**src/rtl/layer_sequencer_pkg.sv**
```systemverilog
// layer_sequencer_pkg: shared state encoding, float width and index-width helper
package layer_sequencer_pkg;
    localparam int FP_W = 32;
    typedef enum logic [2:0] {
        ST_IDLE,
        ST_FETCH,
        ST_RUN,
        ST_SETTLE,
        ST_STORE,
        ST_FINISH
    } state_t;
    function automatic int idx_w(input int n);
        return (n > 1) ? $clog2(n) : 1;
    endfunction
endpackage

```
**src/rtl/layer_sequencer_settle_timer.sv**
```systemverilog
// settle_timer: loadable down-counter that stops at zero and flags it
module settle_timer #(
    parameter int W = 2
) (
    input  logic         clk,
    input  logic         rst_n,
    input  logic         load,
    input  logic         en,
    input  logic [W-1:0] load_val,
    output logic         zero
);
    logic [W-1:0] cnt;
    always_ff @(posedge clk or negedge rst_n)
        if (!rst_n) cnt <= '0;
        else if (load) cnt <= load_val;
        else if (en && cnt != '0) cnt <= cnt - 1'b1;
    assign zero = (cnt == '0);
endmodule

```
**src/rtl/layer_sequencer.sv**
```systemverilog
// layer_sequencer: runs an MLP layer by layer through one shared datapath.
// Define LAYER_TIMEOUT_EN to add a FETCH/RUN watchdog and the sticky err output.
module layer_sequencer
    import layer_sequencer_pkg::*;
#(
    parameter int NUM_LAYERS = 3,
    parameter int VEC_SIZE   = 4,
    parameter int SETTLE     = 2,
    parameter int TIMEOUT    = 1024
) (
    input  logic                          clk,
    input  logic                          rst_n,
    input  logic                          start,
    input  logic [FP_W*VEC_SIZE-1:0]      in_vec,
    output logic                          busy,
    output logic                          done,
    output logic [FP_W*VEC_SIZE-1:0]      out_vec,
    output logic                          param_req,
    output logic [idx_w(NUM_LAYERS)-1:0]  param_layer,
    input  logic                          param_ack,
    output logic [FP_W*VEC_SIZE-1:0]      lyr_in,
    output logic                          lyr_start,
    input  logic                          lyr_done,
    input  logic [FP_W*VEC_SIZE-1:0]      lyr_result
`ifdef LAYER_TIMEOUT_EN
    ,
    output logic                          err
`endif
);
    localparam int LW = idx_w(NUM_LAYERS);
    localparam int SW = idx_w(SETTLE + 1);
    localparam logic [LW-1:0] LAST = LW'(NUM_LAYERS - 1);
    localparam logic [SW-1:0] SETTLE_LD = SW'(SETTLE > 0 ? SETTLE - 1 : 0);

    state_t state, state_nx;
    logic [LW-1:0] layer;
    logic [FP_W*VEC_SIZE-1:0] act;
    logic settle_zero, timed_out;

    settle_timer #(.W(SW)) u_settle (
        .clk(clk), .rst_n(rst_n), .load(state == ST_RUN && lyr_done),
        .en(state == ST_SETTLE), .load_val(SETTLE_LD), .zero(settle_zero)
    );

`ifdef LAYER_TIMEOUT_EN
    localparam int TW = idx_w(TIMEOUT + 1);
    logic wd_zero;
    // Reloaded on every state change, so it only measures time spent in one state.
    settle_timer #(.W(TW)) u_watchdog (
        .clk(clk), .rst_n(rst_n), .load(state_nx != state),
        .en(state == ST_FETCH || state == ST_RUN), .load_val(TW'(TIMEOUT - 1)), .zero(wd_zero)
    );
    assign timed_out = wd_zero && (state == ST_FETCH || state == ST_RUN);
    always_ff @(posedge clk or negedge rst_n)
        if (!rst_n) err <= 1'b0;
        else if (state == ST_IDLE && start) err <= 1'b0;
        else if (timed_out) err <= 1'b1;
`else
    assign timed_out = (TIMEOUT < 0);
`endif

    always_ff @(posedge clk or negedge rst_n)
        if (!rst_n) state <= ST_IDLE;
        else state <= state_nx;

    always_comb begin
        state_nx = state;
        case (state)
            ST_IDLE:   state_nx = start ? ST_FETCH : ST_IDLE;
            ST_FETCH:  state_nx = timed_out ? ST_FINISH : param_ack ? ST_RUN : ST_FETCH;
            ST_RUN:    state_nx = timed_out ? ST_FINISH : !lyr_done ? ST_RUN :
                                  (SETTLE == 0) ? ST_STORE : ST_SETTLE;
            ST_SETTLE: state_nx = settle_zero ? ST_STORE : ST_SETTLE;
            ST_STORE:  state_nx = (layer == LAST) ? ST_FINISH : ST_FETCH;
            default:   state_nx = ST_IDLE;
        endcase
    end

    always_ff @(posedge clk or negedge rst_n)
        if (!rst_n) begin
            layer     <= '0;
            act       <= '0;
            out_vec   <= '0;
            lyr_start <= 1'b0;
        end else begin
            lyr_start <= state == ST_FETCH && param_ack && !timed_out;
            if (state == ST_IDLE && start) begin
                act   <= in_vec;
                layer <= '0;
            end
            if (state == ST_STORE) begin
                act <= lyr_result;
                if (layer == LAST) out_vec <= lyr_result;
                else layer <= layer + 1'b1;
            end
        end

    assign busy        = state != ST_IDLE && state != ST_FINISH;
    assign done        = state == ST_FINISH;
    assign param_req   = state == ST_FETCH;
    assign param_layer = layer;
    assign lyr_in      = act;
endmodule

```
**config.mk**
```make
export PLATFORM = asap7
export DESIGN_NAME = layer_sequencer
export DESIGN_NICKNAME = d
export VERILOG_FILES = /design/src/rtl/layer_sequencer_pkg.sv /design/src/rtl/layer_sequencer_settle_timer.sv /design/src/rtl/layer_sequencer.sv
export SDC_FILE = /design/constraint.sdc
export NUM_CORES = 1
export LEC_CHECK = 0
export BUFFER_PORTS_ARGS = -buffer_cell BUFx2_ASAP7_75t_R
export CORE_MARGIN = 2
export CORE_UTILIZATION = 55
export CORNER = TC
export CTS_BUF_LIST = BUFx4_ASAP7_75t_R BUFx8_ASAP7_75t_R
export DETAILED_ROUTE_END_ITERATION = 6
export PLACE_DENSITY_LB_ADDON = 0.25
export SYNTH_ARGS = -nofsm -noshare
export SYNTH_HDL_FRONTEND = slang
export SYNTH_SLANG_ARGS = --single-unit
```
**constraint.sdc**
```tcl
# times in ps, capacitances in fF
create_clock -name clk -period 600 [get_ports clk]
set_clock_uncertainty 10 [all_clocks]
set_input_delay 0 -clock clk [delete_from_list [all_inputs] [get_ports clk]]
set_output_delay 0 -clock clk [all_outputs]
set_load 5 [all_outputs]
```
==> metrics.log, run 1 <==
INFO  metric outcome = finished, violations left
INFO  metric violations_in_the_final_reports = hold timing, slew limit
INFO  metric mean_post_synth_cell_area = 0.1632 um2
INFO  metric syn_inst = 1020
INFO  metric r2r_start = state[2]$_DFF_PN0_
INFO  metric vias = 21690
INFO  metric holdCritStartpoint = in_vec[103]
INFO  metric detailed_place_hpwl = 3.915 mm
INFO  metric cp-start-kind = register
INFO  metric cpLargestDelayFamily = compound AO/OA/AOI/OAI gates
INFO  metric io_buffer_count = ~520
INFO  metric die_area = roughly 460 um2
INFO  metric synth.distinct_cells = 26
INFO  metric clkSlewWorstSetupHoldPaths = 18 ps
INFO  metric p_leak = 0.2302 uW
INFO  metric multi_input_comb_area = 48.04 um2
INFO  metric min_delay_worst_endpoint = lyr_in[103]$_DFFE_PN0P_
INFO  metric hold_path.class = in2reg
INFO  metric worst-endpoint-required = 673 ps
INFO  metric unrepaired_setup_endpoints_after_global_routing = false
INFO  metric irDropWorstVdd = 6.248 mV
INFO  metric clk_root_buffer_cell = BUFx4_ASAP7_75t_R
INFO  metric crit_buf_inv = 3
INFO  metric insertion_delay = between 100 and 150 ps
INFO  metric drt_iter0_markers = a little over 800
INFO  metric reg2regPathDepth = 5
INFO  metric finalHoldViolations = 243
INFO  metric layout_min_cycle_time = 465.6 ps
INFO  metric die-width = 21.40 um
INFO  metric grt_start_max_net_pins = around 130
INFO  metric htreeDepth = 1
INFO  metric cells_traversed_along_the_worst_timing_path = INVx1 -> OA211x2 -> BUFx6f -> OA222x2 -> BUFx2
INFO  metric drtPass1Iterations = 4
INFO  metric worst-r2r-setup-slack = between 100 and 150 ps
INFO  metric worstPathMaxFanout = between 90 and 100
INFO  metric fin_tns_setup = 0 ps
INFO  metric grt_first_pass_wirelength = 9.101 mm
INFO  metric gp_congestion = between 0.5 and 0.6
INFO  metric fp.coreArea = 294.9 um2
INFO  metric area_growth = 71.19%
INFO  metric post_synth_instance_area = about 170 um2
INFO  metric routed_wire_length = 9.276 mm
INFO  metric number_of_nets_with_antenna_violations_after_detailed_routing = 0
INFO  metric share_of_the_cycle_needed_by_the_critical_path_after_routing = around 78%
INFO  metric grt_pass1_vias = 14980
INFO  metric critPathSlowestCell = OA211x2_ASAP7_75t_R
INFO  metric critPathCaptureType = register
INFO  metric clock.fmax = 2148 MHz
INFO  metric maximum_clock_path_buffer_count = 3
INFO  metric hold-path-cell-count = 3
INFO  metric fp.dieH = 21.40 um
INFO  metric num_cts_buffers = 30
INFO  metric antennaDiodeCount = 0
INFO  metric global_route.overflow_total = 0
INFO  metric ys_async_sr_fraction = 100.0%
INFO  metric final.fill_count = 468
INFO  metric io-pin-count = 523
INFO  metric layout-drive-gt1-share = 64.81%
INFO  metric global_route.usage.total = roughly 16%
INFO  metric initial_core_util = a little under three fifths
INFO  metric timing.slew.headroom = -17.90%
INFO  metric routed_via_density = 7.825
INFO  metric crit_reg_reg_endpoint = lyr_in[7]$_DFFE_PN0P_
INFO  metric cts_sinks = roughly 260
INFO  metric critical_path.max_stage_delay = 98 ps
INFO  metric cp.arrival = 539 ps
INFO  metric synth-seq-area-share = roughly three fifths
INFO  metric num_rows = 63
INFO  metric timing.critical_path.depth = 5
INFO  metric finalSetupViolations = 0
INFO  metric sequential_cell_area = ~100 um2
INFO  metric ys_ff_latch = approximately 260
INFO  metric worst_slew_pin_slew = 377.3 ps
INFO  metric top_flip_flop_cell_by_instance_count_after_synthesis = DFFASRHQNx1_ASAP7_75t_R
INFO  metric timing.final.max_slew_violations = 62
INFO  metric power.density = 12530 nW/um2
INFO  metric max_cap_violations = 0
INFO  metric drt_drc_violations_left = 0
INFO  metric ys_warn_count = 1
INFO  metric hold-worst-slack = -65.60 ps
INFO  metric wire_per_inst = roughly 3.3 um
INFO  metric cts_tree = done
INFO  metric critPathKind = reg2reg
INFO  metric finalNetCount = slightly below 3000
-- kinds of logic after synthesis --
logic type	count (synthesis)	share of synthesized area, %
flops	264	60.13
compound gates	269	21.11
buf+inv	340	10.98
xor+xnor	1	0.09636
simple gates	145	7.656
other cells	1	0.02628
-- stage by stage --
stage	setup WS, ps	power, uW	instances	cell area, um2	utilization (%)
6_report	134.4	3569	2772	284.9	96.64
5_1_grt	145.7	3595	2772	284.9	96.64
4_1_cts	192.1	3128	2307	250.8	85.06
3_5_place_dp	202.3	2551	1868	214.5	72.74
3_3_place_gp	205.7	2533	1868	214.5	72.74
2_1_floorplan	325.2	2117	1283	177.9	-
-- worst max path at each step --
stage / endpoint / startpoint / slack, ps
2_1_floorplan: out_vec[69]$_DFFE_PN0P_ / param_layer[0]$_DFF_PN0_ / 325
3_3_place_gp: lyr_in[2]$_DFFE_PN0P_ / state[2]$_DFF_PN0_ / 206
4_1_cts: lyr_in[68]$_DFFE_PN0P_ / state[2]$_DFF_PN0_ / 192
5_1_grt: lyr_in[26]$_DFFE_PN0P_ / state[2]$_DFF_PN0_ / 146
6_report: lyr_in[7]$_DFFE_PN0P_ / state[2]$_DFF_PN0_ / 134
3_5_place_dp: lyr_in[18]$_DFFE_PN0P_ / state[2]$_DFF_PN0_ / 202
-- synthesized netlist by cell type (2+ instances only) --
cell,count,area (um2)
DFFASRHQNx1_ASAP7_75t_R,264,100.1
INVx1_ASAP7_75t_R,264,11.55
OA222x2_ASAP7_75t_R,128,22.39
AND2x2_ASAP7_75t_R,127,11.11
AO21x1_ASAP7_75t_R,120,10.50
BUFx2_ASAP7_75t_R,43,3.135
BUFx3_ASAP7_75t_R,16,1.400
BUFx6f_ASAP7_75t_R,13,1.895
AO21x2_ASAP7_75t_R,10,1.021
OA21x2_ASAP7_75t_R,6,0.6124
AND3x1_ASAP7_75t_R,4,0.3499
NAND2x1_ASAP7_75t_R,4,0.3499
OR3x1_ASAP7_75t_R,4,0.3499
OAI21x1_ASAP7_75t_R,3,0.3499
INVx2_ASAP7_75t_R,2,0.1166
OR2x2_ASAP7_75t_R,2,0.1750
-- layout by cell type, fill, tap and decap left out, drive strengths merged, types with 2 or more instances in the layout --
master,n
AND2,127
AND3,4
AO21,130
BUF,1435
DFFASRHQN,264
INV,268
NAND2,4
OA21,6
OA222,128
OAI21,3
OR2,2
OR3,4
TIEHI,264
-- state kept, by name, indices dropped and copies added, names as in the netlist --
| signal | cells |
|---|---|
| u_settle.cnt | 2 |
| state | 3 |
| lyr_in | 128 |
| out_vec | 128 |
| param_layer | 2 |
| lyr_start | 1 |
-- routing by layer --
metal	track usage (%)	wire (um)
M2	29.65	1876
M3	32.75	4304
M4	8.167	1982
M5	7.389	1101
M6	0	12
M7	0.1481	0
-- tightest hold or removal path, cell delays in order --
cell                 delay (ps)
BUFx2_ASAP7_75t_R            16
OA222x2_ASAP7_75t_R          28
BUFx2_ASAP7_75t_R            20
-- cell type report --
cell class,instances,area share [%]
Clock buffer,52,2.809
Clock inverter,1,0.02047
Inverter,267,4.129
Multi-Input combinational cell,415,16.86
Tie cell,264,4.053
Timing Repair Buffer,1383,35.72
Sequential cell,264,35.12
Tap cell,126,1.289
-- timing repair --
action	4_1_cts	5_1_grt
setup buffers	0	0
endpoints found under the hold margin	407	282
hold buffers	386	464
endpoints found under the setup margin	0	0
-- power by group --
part / switching (uW) / internal [uW]
clock network: 199 / 251
logic: 1190 / 938
registers: 127 / 865
Note: power is estimated with default switching activity, not from simulation.
==> run 2: changes to the inputs <==
--- a/config.mk
+++ b/config.mk
@@ -7,7 +7,7 @@
 export LEC_CHECK = 0
 export BUFFER_PORTS_ARGS = -buffer_cell BUFx2_ASAP7_75t_R
 export CORE_MARGIN = 2
-export CORE_UTILIZATION = 55
+export CORE_UTILIZATION = 46
 export CORNER = TC
 export CTS_BUF_LIST = BUFx4_ASAP7_75t_R BUFx8_ASAP7_75t_R
 export DETAILED_ROUTE_END_ITERATION = 6
==> constraint.sdc (replaced) <==
# times in ps, capacitances in fF
create_clock -name clk -period 375 [get_ports clk]
set_clock_uncertainty 10 [all_clocks]
set_input_delay 0 -clock clk [delete_from_list [all_inputs] [get_ports clk]]
set_output_delay 0 -clock clk [all_outputs]
set_load 5 [all_outputs]
==> metrics.log, run 2 (synthesis results as in run 1) <==
INFO  metric crit_reg_reg_endpoint = lyr_in[72]$_DFFE_PN0P_
INFO  metric worst_slew_pin_slew = roughly 310 ps
INFO  metric grt_start_max_net_pins = 129
INFO  metric grt_pass1_vias = 14440
INFO  metric detailed_place_hpwl = 3.987 mm
INFO  metric io-pin-count = 523
INFO  metric num_rows = 69
INFO  metric p_leak = 0.2328 uW
INFO  metric grt_first_pass_wirelength = around 8.5 mm
INFO  metric layout_common_cells = BUFx2_ASAP7_75t_R (1376), DFFASRHQNx1_ASAP7_75t_R (264), TIEHIx1_ASAP7_75t_R (264)
INFO  metric die-width = roughly 23 um
INFO  metric unrepaired_setup_endpoints_after_global_routing = false
INFO  metric routed_wire_length = 7.525 mm
INFO  metric maximum_clock_path_buffer_count = 3
INFO  metric global_route.usage.total = between 10% and 20%
INFO  metric critical_path.max_stage_delay = roughly 77 ps
INFO  metric cts_sinks = 264
INFO  metric timing.slew.headroom = 3.964%
INFO  metric area_growth = 72.16%
INFO  metric drtPass1Iterations = 5
INFO  metric fin_ws = -3.784 ps
INFO  metric drt_iter0_markers = 716
INFO  metric layout_min_cycle_time = 378.8 ps
INFO  metric finalNetCount = 2902
INFO  metric hold-path-cell-count = 4
INFO  metric vias = 19410
INFO  metric hold_path.class = in2reg
INFO  metric critPathSlowestCell = OA222x2_ASAP7_75t_R
INFO  metric worstPathMaxFanout = 89
INFO  metric clkSlewWorstSetupHoldPaths = between 15 and 20 ps
INFO  metric drt_drc_violations_left = 0
INFO  metric reg2regPathDepth = 5
INFO  metric insertion_delay = 105 ps
INFO  metric final.fill_count = 1074
INFO  metric clock.fmax = 2640 MHz
INFO  metric io_buffer_count = 522
INFO  metric critPathCaptureType = register
INFO  metric routed_via_density = 6.944
INFO  metric pre_cts_ws = 62.64 ps
INFO  metric cp-start-kind = register
INFO  metric irDropWorstVdd = 6.552 mV
INFO  metric clk_root_buffer_cell = BUFx4_ASAP7_75t_R
INFO  metric power.density = 19070 nW/um2
INFO  metric holdCritStartpoint = in_vec[103]
INFO  metric gp_congestion = 0.5788
INFO  metric antennaDiodeCount = 0
INFO  metric min_delay_worst_endpoint = lyr_in[103]$_DFFE_PN0P_
INFO  metric critPathKind = reg2reg
INFO  metric global_route.overflow_total = 0
INFO  metric num_cts_buffers = 31
INFO  metric share_of_the_cycle_needed_by_the_critical_path_after_routing = 101.0%
INFO  metric cts_tree = done
INFO  metric finish.utilization = 81.15%
INFO  metric hold-worst-slack = -50.38 ps
INFO  metric violations_in_the_final_reports = hold timing, setup timing
INFO  metric die_area = between 500 and 600 um2
INFO  metric wire_per_inst = 2.692 um
INFO  metric r2r_start = state[2]$_DFF_PN0_
INFO  metric cells_traversed_along_the_worst_timing_path = INVx1 -> OA211x2 -> BUFx10 -> OA222x2 -> BUFx2
INFO  metric final_common_cell = BUFx2_ASAP7_75t_R
INFO  metric number_of_nets_with_antenna_violations_after_detailed_routing = 0
INFO  metric htreeDepth = 1
INFO  metric outcome = finished, violations left
INFO  metric worst-r2r-setup-slack = -4 ps
INFO  metric max_cap_violations = 0
INFO  metric layout-drive-gt1-share = about two thirds
INFO  metric finalSetupViolations = 4
INFO  metric initial_core_util = 47.14%
INFO  metric fp.coreArea = 353.1 um2
INFO  metric timing.final.max_slew_violations = 0
INFO  metric cp.arrival = 451 ps
INFO  metric fp.dieH = 23.02 um
INFO  metric finalHoldViolations = roughly 230
INFO  metric worst-endpoint-required = 447 ps
==> run 2: changes by cell type in the layout (fill, tap and decap cells not counted), moves of 3 or more <==
| cell | before | now |
|---|---|---|
| AND2x2_ASAP7_75t_R | 127 | 118 |
| AND2x4_ASAP7_75t_R | 0 | 9 |
| BUFx3_ASAP7_75t_R | 5 | 12 |
| BUFx2_ASAP7_75t_R | 1370 | 1376 |
| BUFx4_ASAP7_75t_R | 15 | 12 |
| BUFx8_ASAP7_75t_R | 39 | 36 |
==> run 2: how the worst max path moves through the flow <==
| stage | from | endpoint | slack (ps) | depth (start not counted) |
|---|---|---|---|---|
| 2_1_floorplan | param_layer[0]$_DFF_PN0_ | out_vec[69]$_DFFE_PN0P_ | 100 | 6 |
| 3_3_place_gp | state[2]$_DFF_PN0_ | out_vec[31]$_DFFE_PN0P_ | 69 | 4 |
| 3_5_place_dp | state[2]$_DFF_PN0_ | out_vec[26]$_DFFE_PN0P_ | 63 | 4 |
| 4_1_cts | state[2]$_DFF_PN0_ | out_vec[26]$_DFFE_PN0P_ | 44 | 5 |
| 5_1_grt | param_layer[0]$_DFF_PN0_ | out_vec[104]$_DFFE_PN0P_ | 0.7 | 6 |
| 6_report | state[2]$_DFF_PN0_ | lyr_in[72]$_DFFE_PN0P_ | -4 | 5 |
==> run 2: timing repair <==
| action | in CTS | in global routing |
|---|---|---|
| hold buffers | 388 | 468 |
| endpoints found under the hold margin | 526 | 263 |
| setup buffers | 0 | 1 |
| endpoints found under the setup margin | 0 | 54 |
==> run 2: per-layer routing <==
metal  track usage, %  up-vias  wire length (um)
M1                  -     6382                 -
M2              24.61     9757              1805
M3              24.71     2746              3718
M4              6.992      499              1458
M5              5.463       14               515
M6            0.04588       10                 7
M7            0.05276        -                20
==> run 2: where the power goes <==
group / internal [uW] / switching [uW]
Sequential: 1380 / 150
Clock: 362 / 296
Combinational: 1490 / 1780
==> run 2: final cells by class <==
cell class              count  area, um2  share of cell area, %
multi-input cells         415      48.57                  16.95
flip-flops and latches    264      100.1                  34.92
well taps                 138      4.024                  1.404
tie cells                 264      11.55                  4.030
inverters                 267      11.77                  4.106
clock buffers              46      7.173                  2.503
clock inverters             3     0.1750                0.06106
repair buffers           1398      103.2                  36.02
==> run 2: worst max-delay path: cells and delay by family (launching register included) <==
family | cells | cell delay [ps]
compound gates | 2 | 113
buf+inv | 3 | 79
flops | 1 | 74
==> run 2: metrics by stage <==
stage	instances	instance area (um2)	power [uW]	TNS (ps)
after floorplan	1283	177.9	3387	0
after global placement	1889	216.1	4076	0
after detailed placement	1889	216.1	4098	0
after CTS	2326	251.8	4983	0
after global routing	2795	286.6	5575	0
final	2795	286.6	5463	-9.612
==> run 3: changes to the inputs <==
--- a/config.mk
+++ b/config.mk
@@ -12,6 +12,7 @@
 export CTS_BUF_LIST = BUFx4_ASAP7_75t_R BUFx8_ASAP7_75t_R
 export DETAILED_ROUTE_END_ITERATION = 6
 export PLACE_DENSITY_LB_ADDON = 0.25
+export SETUP_SLACK_MARGIN = 5.0
 export SYNTH_ARGS = -nofsm -noshare
 export SYNTH_HDL_FRONTEND = slang
 export SYNTH_SLANG_ARGS = --single-unit
==> metrics.log, run 3 (synthesis results as in run 1) <==
INFO  metric outcome = finished, violations left
INFO  metric violations_in_the_final_reports = hold timing, setup timing
INFO  metric num_rows = 69
INFO  metric crit_reg_reg_endpoint = out_vec[119]$_DFFE_PN0P_
INFO  metric final_common_cell = BUFx2_ASAP7_75t_R
INFO  metric finalSetupViolations = 37
INFO  metric clkSlewWorstSetupHoldPaths = around 16 ps
INFO  metric layout-drive-gt1-share = between 60% and 70%
INFO  metric grt_first_pass_wirelength = 8.462 mm
INFO  metric placedCellCount = 1889
INFO  metric layout_min_cycle_time = 400.2 ps
INFO  metric critPathSlowestCell = DFFASRHQNx1_ASAP7_75t_R
INFO  metric hold-path-cell-count = 4
INFO  metric max_cap_violations = 0
INFO  metric share_of_the_cycle_needed_by_the_critical_path_after_routing = 106.7%
INFO  metric cells_traversed_along_the_worst_timing_path = INVx2 -> OR5x1 -> BUFx24 -> AND2x2 -> AO21x1 -> BUFx2
INFO  metric area_growth = 72.12%
INFO  metric cp.arrival = 485 ps
INFO  metric grt_pass1_vias = 14440
INFO  metric drt_drc_violations_left = 0
INFO  metric io_buffer_count = 522
INFO  metric finalNonFillerCells = 2794
INFO  metric layout_common_cells = BUFx2_ASAP7_75t_R (1375), DFFASRHQNx1_ASAP7_75t_R (264), TIEHIx1_ASAP7_75t_R (264)
INFO  metric routed_via_density = between 6 and 7
INFO  metric insertion_delay = roughly 100 ps
INFO  metric timing.final.max_slew_violations = 0
INFO  metric htreeDepth = 1
INFO  metric cts_tree = done
INFO  metric hold-worst-slack = -51.50 ps
INFO  metric hold_path.class = in2reg
INFO  metric detailed_place_hpwl = 3.987 mm
INFO  metric fp.dieH = 23.02 um
INFO  metric antennaDiodeCount = 0
INFO  metric finalNetCount = 2901
INFO  metric min_delay_worst_endpoint = lyr_in[103]$_DFFE_PN0P_
INFO  metric finalHoldViolations = around 220
INFO  metric maximum_clock_path_buffer_count = 3
INFO  metric critical_path.max_stage_delay = 70 ps
INFO  metric number_of_nets_with_antenna_violations_after_detailed_routing = 0
INFO  metric irDropWorstVdd = between 6 and 7 mV
INFO  metric worst-r2r-setup-slack = -25 ps
INFO  metric wire_per_inst = 2.668 um
INFO  metric timing.slew.headroom = 3.427%
INFO  metric worst_slew_pin_slew = 309.0 ps
INFO  metric grt_start_max_net_pins = 129
INFO  metric fin_tns_setup = -574.6 ps
INFO  metric critPathCaptureType = register
INFO  metric worstPathMaxFanout = 128
INFO  metric io-pin-count = roughly 520
INFO  metric r2r_start = param_layer[0]$_DFF_PN0_
INFO  metric critPathKind = reg2reg
INFO  metric worst-endpoint-required = 460 ps
INFO  metric global_route.usage.total = 12.53%
INFO  metric p_leak = 0.2327 uW
INFO  metric drtPass1Iterations = 4
INFO  metric holdCritStartpoint = in_vec[103]
INFO  metric routed_wire_length = 7.455 mm
INFO  metric power.density = 18940 nW/um2
INFO  metric reg2regPathDepth = 6
INFO  metric die-width = between 20 and 25 um
INFO  metric drt_iter0_markers = between 600 and 700
INFO  metric initial_core_util = between 40% and 50%
INFO  metric vias = 19150
INFO  metric fin_ws = -25.20 ps
INFO  metric fp.coreArea = between 300 and 400 um2
INFO  metric pre_cts_ws = 62.64 ps
INFO  metric cts_sinks = 264
INFO  metric die_area = about 530 um2
INFO  metric global_route.overflow_total = 0
INFO  metric gp_congestion = 0.5788
INFO  metric clock.fmax = 2499 MHz
INFO  metric num_cts_buffers = 31
INFO  metric cp-start-kind = register
INFO  metric clk_root_buffer_cell = BUFx4_ASAP7_75t_R
==> run 3: cell types whose count changed in the layout (fill, tap and decap cells not counted), sizes merged <==
cell	delta
BUF	-1
==> run 3: routing by layer <==
metal	GRT usage, %	vias up	wire [um]
M1	-	6380	-
M2	24.61	9716	1828
M3	24.71	2570	3638
M4	6.992	471	1433
M5	5.463	7	543
M6	0.04588	2	8
M7	0.05276	-	2
==> run 3: worst max-delay path by stage <==
stage,from,end,slack [ps],depth (start not counted)
detailed placement,state[2]$_DFF_PN0_,out_vec[26]$_DFFE_PN0P_,63,4
global route,param_layer[0]$_DFF_PN0_,out_vec[103]$_DFFE_PN0P_,-9,7
global placement,state[2]$_DFF_PN0_,out_vec[31]$_DFFE_PN0P_,69,4
floorplan,param_layer[0]$_DFF_PN0_,out_vec[69]$_DFFE_PN0P_,100,6
CTS,state[2]$_DFF_PN0_,out_vec[26]$_DFFE_PN0P_,44,5
finish,param_layer[0]$_DFF_PN0_,out_vec[119]$_DFFE_PN0P_,-25,6
==> run 3: stage by stage <==
stage	area, um2	total power (uW)	utilization (%)
final	286.5	5427	81.13
after global routing	286.5	5541	81.13
after CTS	251.8	4983	71.32
after detailed placement	216.1	4098	61.20
after global placement	216.1	4076	61.20
after floorplan	177.9	3387	-
==> run 3: what timing repair did <==
| item | in CTS | in global routing |
|---|---|---|
| endpoints found under the setup margin | 0 | 55 |
| hold buffers | 388 | 467 |
| setup buffers | 0 | 1 |
| endpoints found under the hold margin | 526 | 263 |
==> run 3: area by class of cell <==
type	count	area, um2
multi-input cells	415	48.57
inverters	267	11.77
tie cells	264	11.55
well taps	138	4.024
fillers	1097	66.63
repair buffers	1397	103.2
clock buffers	46	7.173
clock inverters	3	0.1750
flip-flops and latches	264	100.1
==> run 3: report_power, final <==
group / switching, uW / total [uW] / internal, uW / leakage (uW)
clock: 295 / 658 / 362 / 0.00970
combinational: 1760 / 3230 / 1470 / 0.179
sequential: 152 / 1540 / 1380 / 0.0438
==> run 3: worst max-delay path: cells and delay by family (launching register included) <==
family | cells | cell delay [ps]
AND/OR/NAND/NOR | 2 | 126
flip-flops | 1 | 70
AO/OA/AOI/OAI | 1 | 25
buffers and inverters | 3 | 78
